===== config.mk =====
export PLATFORM = asap7
export DESIGN_NAME = link_receiver
export DESIGN_NICKNAME = d
export VERILOG_FILES = /design/src/rtl/link_receiver.sv
export SDC_FILE = /design/constraint.sdc
export NUM_CORES = 1
export LEC_CHECK = 0
export BUFFER_PORTS_ARGS = -buffer_cell BUFx2_ASAP7_75t_R
export CORE_UTILIZATION = 48
export CORNER = BC
export DETAILED_ROUTE_END_ITERATION = 12
export PLACE_DENSITY_LB_ADDON = 0.1
export SYNTH_ARGS = -nofsm -noshare
export SYNTH_HDL_FRONTEND = slang
export SYNTH_SLANG_ARGS = --single-unit

===== constraint.sdc =====
# times in ps, capacitances in fF
create_clock -name LINK_CLK -period 490 [get_ports LINK_CLK]
set_input_delay 98 -clock LINK_CLK [delete_from_list [all_inputs] [get_ports LINK_CLK]]
set_output_delay 98 -clock LINK_CLK [all_outputs]
set_load 2 [all_outputs]

===== src/rtl/link_receiver.sv =====
// link_receiver: serial link receive stage with framing check and receive FIFO.
// Deserializes S_IN (MSB first) into words framed by the SYNC pulse, which
// coincides with the last bit of each word, and queues them for game logic.
//
// Ports:
//   LINK_CLK  in   link clock (shared with the serializer)
//   RESETN    in   synchronous active-low reset
//   S_IN      in   serial data, first bit = RX_DATA[0]
//   SYNC      in   one-cycle pulse on the last bit of a word
//   RX_DATA   out  head-of-FIFO word, [0:DATA_WIDTH-1] ordering
//   RX_VALID  out  FIFO non-empty
//   RX_ACK    in   pop head word (ignored while RX_VALID=0)
//   RX_LEVEL  out  FIFO occupancy 0..FIFO_DEPTH
//   FRAME_ERR out  sticky: SYNC arrived before MIN_BITS quiet cycles
//   OVERFLOW  out  sticky: valid word dropped on a full FIFO
//   CLR_ERR   in   clear both sticky flags (a new error wins)
module link_receiver #(
  parameter int DATA_WIDTH = 16,
  parameter int FIFO_DEPTH = 4,
  parameter int MIN_BITS   = 15
) (
  input  logic                            LINK_CLK,
  input  logic                            RESETN,
  input  logic                            S_IN,
  input  logic                            SYNC,
  output logic [0:DATA_WIDTH-1]           RX_DATA,
  output logic                            RX_VALID,
  input  logic                            RX_ACK,
  output logic [$clog2(FIFO_DEPTH+1)-1:0] RX_LEVEL,
  output logic                            FRAME_ERR,
  output logic                            OVERFLOW,
  input  logic                            CLR_ERR
);

  localparam int GAP_W = 5;
  localparam int PTR_W = $clog2(FIFO_DEPTH);
  localparam int LVL_W = $clog2(FIFO_DEPTH+1);

  localparam logic [GAP_W-1:0] GAP_MAX = '1;
  localparam logic [GAP_W-1:0] GAP_MIN = GAP_W'(MIN_BITS);
  localparam logic [LVL_W-1:0] LVL_FULL = LVL_W'(FIFO_DEPTH);

  // Datapath state
  logic [DATA_WIDTH-2:0] r_shift;
  logic [GAP_W-1:0]      r_gap;

  // FIFO state
  logic [DATA_WIDTH-1:0] r_mem [FIFO_DEPTH];
  logic [PTR_W-1:0]      r_wptr;
  logic [PTR_W-1:0]      r_rptr;
  logic [LVL_W-1:0]      r_level;

  // Sticky flags
  logic r_frame_err;
  logic r_overflow;

  // Combinational control
  logic [DATA_WIDTH-1:0] w_word;
  logic                  w_sync_ok;
  logic                  w_frame;
  logic                  w_empty;
  logic                  w_full;
  logic                  w_pop;
  logic                  w_push;
  logic                  w_drop;

  // The word closes on the SYNC bit, so the current S_IN is its LSB.
  assign w_word = {r_shift, S_IN};

  assign w_sync_ok = SYNC && (r_gap >= GAP_MIN);
  assign w_frame   = SYNC && (r_gap <  GAP_MIN);

  assign w_empty = (r_level == '0);
  assign w_full  = (r_level == LVL_FULL);

  // A pop frees a slot this same edge, so a full FIFO still accepts
  // a push when it coincides with an ACK.
  assign w_pop  = RX_ACK && !w_empty;
  assign w_push = w_sync_ok && (!w_full || w_pop);
  assign w_drop = w_sync_ok && w_full && !w_pop;

  // Shift register and gap counter
  always_ff @(posedge LINK_CLK) begin
    if (!RESETN) begin
      r_shift <= '0;
      r_gap   <= '0;
    end else begin
      r_shift <= {r_shift[DATA_WIDTH-3:0], S_IN};
      if (SYNC)
        r_gap <= '0;
      else if (r_gap != GAP_MAX)
        r_gap <= r_gap + GAP_W'(1);
    end
  end

  // FIFO storage; cleared on reset so RX_DATA reads zero afterwards
  always_ff @(posedge LINK_CLK) begin
    if (!RESETN) begin
      for (int i = 0; i < FIFO_DEPTH; i++)
        r_mem[i] <= '0;
    end else if (w_push) begin
      r_mem[r_wptr] <= w_word;
    end
  end

  // FIFO pointers and occupancy
  always_ff @(posedge LINK_CLK) begin
    if (!RESETN) begin
      r_wptr  <= '0;
      r_rptr  <= '0;
      r_level <= '0;
    end else begin
      if (w_push)
        r_wptr <= r_wptr + PTR_W'(1);
      if (w_pop)
        r_rptr <= r_rptr + PTR_W'(1);
      unique case ({w_push, w_pop})
        2'b10:   r_level <= r_level + LVL_W'(1);
        2'b01:   r_level <= r_level - LVL_W'(1);
        default: r_level <= r_level;
      endcase
    end
  end

  // Sticky error flags: a new error in the clear cycle keeps the flag set
  always_ff @(posedge LINK_CLK) begin
    if (!RESETN) begin
      r_frame_err <= 1'b0;
      r_overflow  <= 1'b0;
    end else begin
      r_frame_err <= w_frame | (r_frame_err & ~CLR_ERR);
      r_overflow  <= w_drop  | (r_overflow  & ~CLR_ERR);
    end
  end

  // Outputs; the MSB of the stored word is the first bit received
  assign RX_DATA   = r_mem[r_rptr];
  assign RX_VALID  = !w_empty;
  assign RX_LEVEL  = r_level;
  assign FRAME_ERR = r_frame_err;
  assign OVERFLOW  = r_overflow;

endmodule


Word-level counts from Yosys, hierarchy flattened

Memory sizes are Yosys's and may differ from the RTL's. A register that Yosys moved wholly into a read port is not among the register bits.
Cells that the tools add are included.

Add/sub/neg operators: 5
Multiply operators: 0
Div/mod/pow operators: 0
Magnitude comparators: 2
Eq/ne operators: 4
Shift-type cells: 0
Multiplexer cells: 10
Bitwise logic cells: 6
Reductions and logical operators: 14

Operators with widths:

| kind                                                                  | count |
|---|---|
| 16-bit two-way mux                                                    | 1 |
| 16-bit OR reduction                                                   | 1 |
| 1-bit logical AND                                                     | 6 |
| 2-bit two-way mux                                                     | 3 |
| 3-bit one-hot mux with 2 select lines                                 | 1 |
| 5-bit by 1-bit adder with 5-bit output, second input constant         | 1 |
| 5-bit by 4-bit >= comparator with 1-bit output, second input constant | 1 |
| 5-bit by 4-bit < comparator with 1-bit output, second input constant  | 1 |
| 1-bit two-way mux                                                     | 5 |
| 5-bit != test, second input constant                                  | 1 |
| 2-bit by 1-bit adder with 2-bit output, second input constant         | 2 |
| 3-bit by 1-bit adder with 3-bit output, second input constant         | 1 |
| 3-bit == test, second input constant                                  | 1 |
| 1-bit logical NOT                                                     | 3 |
| 3-bit logical NOT                                                     | 1 |
| 3-bit by 1-bit subtractor with 3-bit output, second input constant    | 1 |
| 1-bit AND                                                             | 2 |
| 2-bit by 1-bit == test with 1-bit output, second input constant       | 1 |
| 2-bit == test, second input constant                                  | 1 |
| 1-bit NOT                                                             | 2 |
| 1-bit OR                                                              | 2 |
| 2-bit nonzero test                                                    | 1 |
| 2-bit OR reduction                                                    | 1 |
| 1-bit logical OR                                                      | 1 |

Flip-flop bits (word level): 29
Bits in latches: 0
Bits in writable memories: 64
Memory bits (read-only): 0
Logic and storage cells: 49
Memories kept: 1

Memory list:

| memory | depth | width | rd ports | clocked after memory_dff | wr ports | line | source |
|---|---|---|---|---|---|---|---|
| r_mem  | 4     | 16    | 1        | 1                        | 4        | 48   | `logic [DATA_WIDTH-1:0] r_mem [FIFO_DEPTH];` |

Logic depth before layout (Yosys ltp)

Gate-level depths: netlist of the first run.

Depth after elaboration: 10
Gate-level depth with buffers: 7

Worst setup path before layout of the first run

OpenSTA, ideal clock, no wires.

Path type: input to register
From: in RX_ACK
To: mem r_mem[0][10]
Arrival time: 228.2 ps
Required time: 476.6 ps
Path slack: 248.4 ps
Cell stages on the path: 6
Buffers on the path: 3
Path through: BUFx2 OR4x1 BUFx3 AO31x2 BUFx2 OAI22x1

RTL lines:

| element     | line | source |
|---|---|---|
| from (decl) | 28   | `input logic RX_ACK,` |
| to (decl)   | 48   |  |

==> impl_metrics.json, run 1 <==
{
  "regToRegEndpoint": "r_mem[0][8]$_SDFFCE_PN0P_",
  "comb_power_share_pct": 2.7,
  "route.detailed.vias_per_inst": 7.372,
  "worst_ep_arrival_time_ps": 288,
  "layout_worst_path_cycle_share_pct": 78.75,
  "detail_route.wirelength.m2_microns": 605,
  "io_buffers": 27,
  "gp_congestion": 0.5182,
  "final_critical_path_setup_slack_ps": 104.1,
  "finClkSkew_ps": 2.586,
  "route.detailed.drc": 0,
  "worstHoldEndpoint": "r_mem[0][8]$_SDFFCE_PN0P_",
  "critPathMaxFanout": 64,
  "reg2reg_depth": 4,
  "synth-async-reset-ratio_pct": 0,
  "worst_r2r_startpoint": "r_gap[0]$_SDFFE_PP0P_",
  "finalSetupViolCount": 0,
  "final.fill_count": 748,
  "layout-drive-gt1-share_pct": 28.18,
  "regToRegSetupSlack_ps": 202,
  "cp-start-kind": "register",
  "mostFrequentLayoutCell": "DFFHQNx1",
  "finalWirelength_microns": 1369,
  "areaGrowthSynthToFinish_pct": 3.646,
  "maxSlewHeadroom_pct": 25.57,
  "critical_path_required_ps": 392,
  "max-vdd-ir-drop_mv": 1.546,
  "fin_area_sq_um": 72.13,
  "clock_latency_ps": 48,
  "timing.critical_path.cells": "OA211x2 -> AO21x1 -> BUFx2",
  "grt_start_max_net_pins": 65,
  "route.m3.wl_microns": 642,
  "overflow": 0,
  "yosys_register_bits": 95,
  "mapped_cells": 543,
  "hold_path_class": "reg2reg",
  "grt_usage_pct": 8.780,
  "p_int_mw": 0.3606,
  "cp_top_family": "flip-flops",
  "yosys_most_used_dff": "DFFHQNx1",
  "route.vias.total": 4652,
  "drt_first_pass_iters": 4,
  "initialDrtViolationCount": 114,
  "result_of_the_run": "complete, no violations",
  "placement_rows": 44,
  "synthesis.area_per_instance_sq_um": 0.1282,
  "timing.fmax_mhz": 2592,
  "top_library_cells_by_usage_in_the_layout_fill_and_taps_aside": "DFFHQNx1, AO21x1, INVx1, NOR2x1, AND2x2",
  "p_seq_share_pct": 62.7,
  "total_leakage_power_nw": 45.70,
  "finalNonFillerCells": 631,
  "max_capacitance_violation_count": 0,
  "globalRoutem2Util_pct": 21.29,
  "globalRoutem3Util_pct": 16.93,
  "cts_tree": "done",
  "worst_hold_launch": "r_shift[7]$_SDFF_PN0_",
  "drt.antenna.violating_nets": 0,
  "cts_root_buf": "BUFx4",
  "report.power.total_mw": 0.4663,
  "drv_slew": 0,
  "ctsLongestPathBuffers": 2,
  "cpMaxStageDelayCell": "DFFHQNx2",
  "netSwitchingFraction_pct": 22.66,
  "netSwitchingPower_mw": 0.1057,
  "place_hpwl_microns": 785,
  "antenna_cells_inserted": 0,
  "placedCellCount": 616,
  "start_util_pct": 48.86,
  "area_post_placement_sq_um": 70.64,
  "finalSetupTns_ps": 0,
  "cts_resized": 0,
  "globalRoutem4Util_pct": 1.882,
  "worstSetupEndpointType": "output port",
  "preCtsSetupSlack_ps": 138.2,
  "power_density_mw_per_mm2": 6465,
  "dr_wl_m4_microns": 92,
  "clkPwrFrac_pct": 34.6,
  "clk_pin_slew_worst_paths_ps": 20,
  "register_area_sq_um": 27.72,
  "number_of_instances_on_the_worst_hold_path": 1,
  "synth_fp_nets": 549,
  "htree_num_levels": 3,
  "globalRoute.busiestLayer": "M2",
  "yosys_cell_types": 35,
  "worst_pin_slew_ps": 238.2,
  "fp.dieW_microns": 14.04,
  "hold_viol_final": 0,
  "final_nets": 545,
  "criticalPathCategory": "reg2out",
  "floorplan.die.height_microns": 14.04,
  "unrepaired_setup_endpoints_after_global_routing": "no",
  "yosysSeqAreaShare_pct": 39.81,
  "die_area_sq_um": 197.1,
  "core_area_sq_um": 142.4,
  "min_period_ps": 385.9,
  "cp.buffers_inverters": 1,
  "cts_setup_buffers": 0,
  "tritoncts.num_buffers": 9,
  "max_stage_delay_ps": 111,
  "number_of_global_route_vias_before_repair": 4392,
  "multi_input_comb_area_sq_um": 35.14,
  "ioPinCount": 28,
  "synthesis.yosys.warnings": 1,
  "cts-hold-fix-buffers": 0,
  "synth.cell_area_sq_um": 69.59,
  "wire_length_of_the_first_global_routing_pass_microns": 2174,
  "cts.sinks": 95,
  "wire_per_inst_microns": 2.170
}
[per-layer routing]
metal,vias to the layer above,part of all wire (%)
M2,2586,44
M3,188,47
M4,29,6.7
M5,0,2.1
M1,1849,-
M6,0,0
M7,-,0
[cell type report]
cell class                 instances  area share, %
timing repair buffer              32          3.335
sequential                        95          38.43
multi-input combinational        337          48.72
inverter                          64          3.901
tap                               88          3.558
clock buffer                      15          2.062
[Yosys cell counts (2+ instances only)]
| cell | instances | area share (%) |
|---|---|---|
| AOI211x1 | 2 | 0.50 |
| OAI22x1 | 16 | 3.4 |
| AO32x1 | 2 | 0.34 |
| OR2x2 | 2 | 0.25 |
| AO21x1 | 64 | 8.0 |
| AND4x1 | 39 | 5.7 |
| OA31x2 | 17 | 5.3 |
| BUFx6f | 4 | 0.84 |
| BUFx2 | 40 | 4.2 |
| AND2x2 | 40 | 5.0 |
| DFFHQNx1 | 95 | 40 |
| INVx1 | 63 | 4.0 |
| OR4x1 | 2 | 0.29 |
| XNOR2x2 | 2 | 0.46 |
| AND5x1 | 2 | 0.34 |
| OA211x2 | 18 | 3.0 |
| AO21x2 | 20 | 2.9 |
| OR3x1 | 5 | 0.63 |
| NAND2x1 | 21 | 2.6 |
| OR5x2 | 2 | 0.38 |
| NOR2x1 | 49 | 6.2 |
| AND3x1 | 23 | 2.9 |
| BUFx3 | 2 | 0.25 |
| OR5x1 | 2 | 0.34 |
[worst register-to-register path, stage delays in order (launching register included)]
cell and delay [ps]:
DFFHQNx1 53, OR4x2 44, AO21x1 46, OR5x1 104, OAI22x1 30
[power by group through the flow]
stage / registers [mW] / clock network (mW) / logic [mW]
2_1_floorplan: 0.304 / 0 / 0.0108
3_3_place_gp: 0.304 / 0 / 0.0126
3_5_place_dp: 0.304 / 0 / 0.0127
4_1_cts: 0.292 / 0.163 / 0.0127
5_1_grt: 0.292 / 0.171 / 0.0133
6_report: 0.292 / 0.162 / 0.0126
[sequential cells by signal (all words and copies together), names as in the netlist, named ones only]
| name | flops |
|---|---|
| RX_LEVEL | 3 |
| FRAME_ERR | 1 |
| r_rptr | 2 |
| r_gap | 5 |
| r_wptr | 2 |
| r_mem | 64 |
| OVERFLOW | 1 |
| r_shift | 15 |
[cells by family after synthesis]
| family | after synthesis | synth area share [%] |
|---|---|---|
| DFF | 95 | 39.81 |
| buffers and inverters | 111 | 9.700 |
| and+or+nand+nor | 190 | 25.29 |
| AOI/OAI and AO/OA | 145 | 24.74 |
| xor gates and xnor gates | 2 | 0.4609 |
[worst max path at each step]
stage               startpoint                          to  depth (start not counted)
finish                register                  RX_DATA[3]                          3
global route          register                  RX_DATA[3]                          4
CTS                   register                  RX_DATA[0]                          4
detailed placement      RESETN  r_mem[0][15]$_SDFFCE_PN0P_                          4
global placement        RESETN  r_mem[0][15]$_SDFFCE_PN0P_                          4
floorplan               RX_ACK  r_mem[0][10]$_SDFFCE_PN0P_                          6
[per-stage QoR]
step / hold slack (ps) / util [%]
after floorplan: 34.32 / -
after global placement: 34.78 / 49.60
after detailed placement: 35.30 / 49.60
after CTS: 34.59 / 50.64
after global routing: 35.22 / 50.64
final: 34.71 / 50.64
Note: power is estimated with default switching activity, not from simulation.
==> run 2: changes to the inputs <==
Clock period 490 ps to 355 ps, I/O delays scaled along.
==> impl_metrics.json, run 2 (synthesis gave the netlist of run 1 again) <==
{
  "cp-start-kind": "register",
  "final_nets": 550,
  "fin_area_sq_um": 73.32,
  "number_of_global_route_vias_before_repair": 4330,
  "finalSetupViolCount": 0,
  "final_util_pct": 51.48,
  "unrepaired_setup_endpoints_after_global_routing": "no",
  "route.detailed.drc": 0,
  "core_area_sq_um": 142.4,
  "grt_start_max_net_pins": 55,
  "io_buffers": 27,
  "placement_rows": 44,
  "start_util_pct": 48.86,
  "cts_resized": 0,
  "layout-drive-gt1-share_pct": 28.83,
  "maxSlewHeadroom_pct": 61.30,
  "areaGrowthSynthToFinish_pct": 5.364,
  "wire_length_of_the_first_global_routing_pass_microns": 2093,
  "min_period_ps": 339.1,
  "cts_root_buf": "BUFx4",
  "timing.fmax_mhz": 2949,
  "top_library_cells_by_usage_in_the_layout_fill_and_taps_aside": "DFFHQNx1, AO21x1, INVx1, NOR2x1, AND2x2",
  "floorplan.die.height_microns": 14.04,
  "largest_register_ffs": 64,
  "grt_usage_pct": 8.404,
  "finalSetupTns_ps": 0,
  "tritoncts.num_buffers": 9,
  "area_post_placement_sq_um": 71.19,
  "max_capacitance_violation_count": 0,
  "layout_worst_path_cycle_share_pct": 95.51,
  "drt_first_pass_iters": 4,
  "worst_pin_slew_ps": 123.8,
  "result_of_the_run": "complete, no violations",
  "finClkSkew_ps": 3.556,
  "critical_path_required_ps": 284,
  "fp.dieW_microns": 14.04,
  "initialDrtViolationCount": 94,
  "critPathMaxFanout": 46,
  "overflow": 0,
  "cts-hold-fix-buffers": 0,
  "power_density_mw_per_mm2": 9648,
  "max-vdd-ir-drop_mv": 2.834,
  "worstSetupEndpointType": "output port",
  "place_hpwl_microns": 826.5,
  "total_leakage_power_nw": 47.40,
  "htree_num_levels": 3,
  "ioPinCount": 28,
  "wire_per_inst_microns": 2.080,
  "route.detailed.vias_per_inst": 7.203,
  "cts.sinks": 95,
  "die_area_sq_um": 197.1,
  "drt.antenna.violating_nets": 0,
  "antenna_cells_inserted": 0,
  "route.vias.total": 4581,
  "registers.top_by_ff_count": "r_mem",
  "hold_viol_final": 0,
  "cts_setup_buffers": 0,
  "criticalPathCategory": "reg2out",
  "drv_slew": 0,
  "mostFrequentLayoutCell": "DFFHQNx1",
  "finalWirelength_microns": 1323,
  "gp_congestion": 0.5315,
  "reg.largest.list": "r_mem: 64 flops, r_shift: 15 flops, r_gap: 5 flops",
  "worst_ep_arrival_time_ps": 268,
  "ctsLongestPathBuffers": 2,
  "clock_latency_ps": 49,
  "hold_path_class": "in2reg",
  "clk_pin_slew_worst_paths_ps": 22,
  "cts_tree": "done"
}
-- run 2: cell types whose count changed in the layout (fill, tap and decap cells not counted), sizes merged --
cell,before,now
BUF,47,51
INV,64,65
-- run 2: final cells by class --
class / instances / area, sq um
tap: 88 / 2.566
clock inverter: 1 / 0.07290
inverter: 64 / 2.814
fill: 741 / 69.09
sequential: 95 / 27.72
timing repair buffer: 37 / 2.960
multi-input combinational: 337 / 35.14
clock buffer: 14 / 2.056
-- run 2: worst paths after layout --
path,start,endpoint,slack [ps],cells after the start
setup / recovery,register,RX_DATA[6],16,4
hold / removal,SYNC,r_gap[4]$_SDFFE_PP0P_,27,2
setup reg to reg,r_gap[0]$_SDFFE_PP0P_,r_mem[1][7]$_SDFFCE_PN0P_,100,5
hold reg to reg,r_shift[1]$_SDFF_PN0_,r_mem[0][2]$_SDFFCE_PN0P_,35,1
-- run 2: report_power, final --
part	internal (mW)	leakage [nW]	switching [mW]
Combinational	0.00432	29.9	0.0132
Clock	0.151	1.82	0.136
Sequential	0.402	15.7	0.00138
-- run 2: critical path, cell delays in order (launching register included) --
cell	delay (ps)
DFFHQNx2	72
BUFx6f	31
OA211x2	45
AO21x1	16
BUFx2	15
-- run 2: per-stage QoR --
step                cells  power, mW  worst slack, ps  hold slack (ps)
floorplan             543     0.4342            140.4            34.32
global placement      621     0.4369            72.34            34.82
detailed placement    621     0.4370            69.40            35.13
CTS                   636     0.7110            42.16            25.87
global route          636     0.7233            18.43            24.26
finish                636     0.7074            15.93            26.97
-- run 2: routing by layer --
layer  vias up  global-route usage, %  wire, microns
M4          31                  1.943             73
M6           0                      0              0
M5           0                  2.555             26
M2        2545                  19.13            559
M1        1859                      -              -
M7           -                      0              0
M3         146                  17.14            664
==> run 3: changes to the inputs <==
Settings changed: RECOVER_POWER from default to 100.
==> impl_metrics.json, run 3 (synthesis gave the netlist of run 1 again) <==
{
  "worst_r2r_startpoint": "r_gap[0]$_SDFFE_PP0P_",
  "antenna_cells_inserted": 0,
  "power_density_mw_per_mm2": 9659,
  "start_util_pct": 48.86,
  "cts_setup_buffers": 0,
  "worstSetupEndpointType": "output port",
  "cts_root_buf": "BUFx4",
  "io_buffers": 27,
  "timing.fmax_mhz": 2947,
  "cpMaxStageDelayCell": "DFFHQNx2",
  "critical_path_required_ps": 284,
  "unrepaired_setup_endpoints_after_global_routing": "no",
  "gp_congestion": 0.5315,
  "regToRegSetupSlack_ps": 69,
  "placement_rows": 44,
  "route.detailed.vias_per_inst": 7.208,
  "dr_wl_m4_microns": 76,
  "layout_worst_path_cycle_share_pct": 95.59,
  "die_area_sq_um": 197.1,
  "max_capacitance_violation_count": 0,
  "htree_num_levels": 3,
  "reg.largest.list": "r_mem: 64 flops, r_shift: 15 flops, r_gap: 5 flops",
  "maxSlewHeadroom_pct": 61.30,
  "wire_per_inst_microns": 2.077,
  "detail_route.wirelength.m2_microns": 556,
  "finalSetupViolCount": 0,
  "registers.top_by_ff_count": "r_mem",
  "clock_latency_ps": 50,
  "cts_resized": 0,
  "clk_pin_slew_worst_paths_ps": 23,
  "worst_pin_slew_ps": 123.9,
  "finalWirelength_microns": 1321,
  "tritoncts.num_buffers": 9,
  "overflow": 0,
  "largest_register_ffs": 64,
  "cts-hold-fix-buffers": 0,
  "hold_viol_final": 0,
  "max_stage_delay_ps": 73,
  "final_util_pct": 51.40,
  "fp.dieW_microns": 14.04,
  "cts.sinks": 95,
  "critPathMaxFanout": 46,
  "top_library_cells_by_usage_in_the_layout_fill_and_taps_aside": "DFFHQNx1, INVx1, AO21x1, NOR2x1, AND2x2",
  "wire_length_of_the_first_global_routing_pass_microns": 2093,
  "timing.critical_path.cells": "BUFx6f -> OA211x2 -> AO21x1 -> BUFx2",
  "drt_first_pass_iters": 4,
  "drv_slew": 0,
  "core_area_sq_um": 142.4,
  "areaGrowthSynthToFinish_pct": 5.196,
  "drt.antenna.violating_nets": 0,
  "criticalPathCategory": "reg2out",
  "cts_tree": "done",
  "route.vias.total": 4584,
  "route.detailed.drc": 0,
  "critical_path_cell_count": 4,
  "cp_top_family": "flip-flops",
  "mostFrequentLayoutCell": "DFFHQNx1",
  "floorplan.die.height_microns": 14.04,
  "hold_path_class": "in2reg",
  "regToRegEndpoint": "r_mem[1][7]$_SDFFCE_PN0P_",
  "total_leakage_power_nw": 47.06,
  "cp-start-kind": "register",
  "number_of_global_route_vias_before_repair": 4330,
  "worst_ep_arrival_time_ps": 268,
  "layout-drive-gt1-share_pct": 28.10,
  "min_period_ps": 339.4,
  "crit_path_end": "RX_DATA[6]",
  "route.m3.wl_microns": 662,
  "grt_start_max_net_pins": 55,
  "ctsLongestPathBuffers": 2,
  "result_of_the_run": "complete, no violations",
  "reg2reg_depth": 5,
  "worst_hold_launch": "SYNC",
  "finClkSkew_ps": 3.611,
  "initialDrtViolationCount": 94,
  "place_hpwl_microns": 826.5,
  "final_nets": 550,
  "cp.buffers_inverters": 2,
  "ioPinCount": 28,
  "finalSetupTns_ps": 0,
  "max-vdd-ir-drop_mv": 2.834,
  "grt_usage_pct": 8.404
}
run 3: how the worst min path moves through the flow:
| stage | end | depth (start not counted) |
|---|---|---|
| floorplan | r_mem[0][10]$_SDFFCE_PN0P_ | 1 |
| global placement | r_mem[0][9]$_SDFFCE_PN0P_ | 1 |
| detailed placement | r_mem[0][4]$_SDFFCE_PN0P_ | 1 |
| CTS | r_gap[4]$_SDFFE_PP0P_ | 2 |
| global route | r_gap[4]$_SDFFE_PP0P_ | 2 |
| finish | r_gap[4]$_SDFFE_PP0P_ | 2 |
run 3: cell type report:
cell class,instances,area (sq um)
clock buffers,14,2.056
clock inverters,1,0.07290
fillers,749,69.21
inverters,64,2.799
multi-input cells,337,35.09
flip-flops and latches,95,27.72
well taps,88,2.566
repair buffers,37,2.901
run 3: per-stage QoR:
| step | power, mW | hold slack [ps] | setup slack, ps | cell area, sq um | cells |
|---|---|---|---|---|---|
| floorplan | 0.4342 | 34.32 | 140.4 | 69.59 | 543 |
| global placement | 0.4369 | 34.82 | 72.34 | 71.19 | 621 |
| detailed placement | 0.4370 | 35.13 | 69.40 | 71.19 | 621 |
| CTS | 0.7110 | 25.87 | 42.16 | 73.32 | 636 |
| global route | 0.7232 | 24.26 | 18.43 | 73.21 | 636 |
| finish | 0.7071 | 26.99 | 15.65 | 73.21 | 636 |
run 3: per-layer routing:
layer  GRT usage (%)  vias up  share of wire [%]
M2             19.13     2539                 42
M3             17.14      155                 50
M6                 0        0                  0
M7                 0        -                  0
M5             2.555        0                2.0
M1                 -     1859                  -
M4             1.943       31                5.8
run 3: where the power goes:
part           leakage, nW  switching [mW]  internal, mW
clock                 1.82           0.136         0.151
sequential            15.7         0.00138         0.402
combinational         29.5          0.0132       0.00423
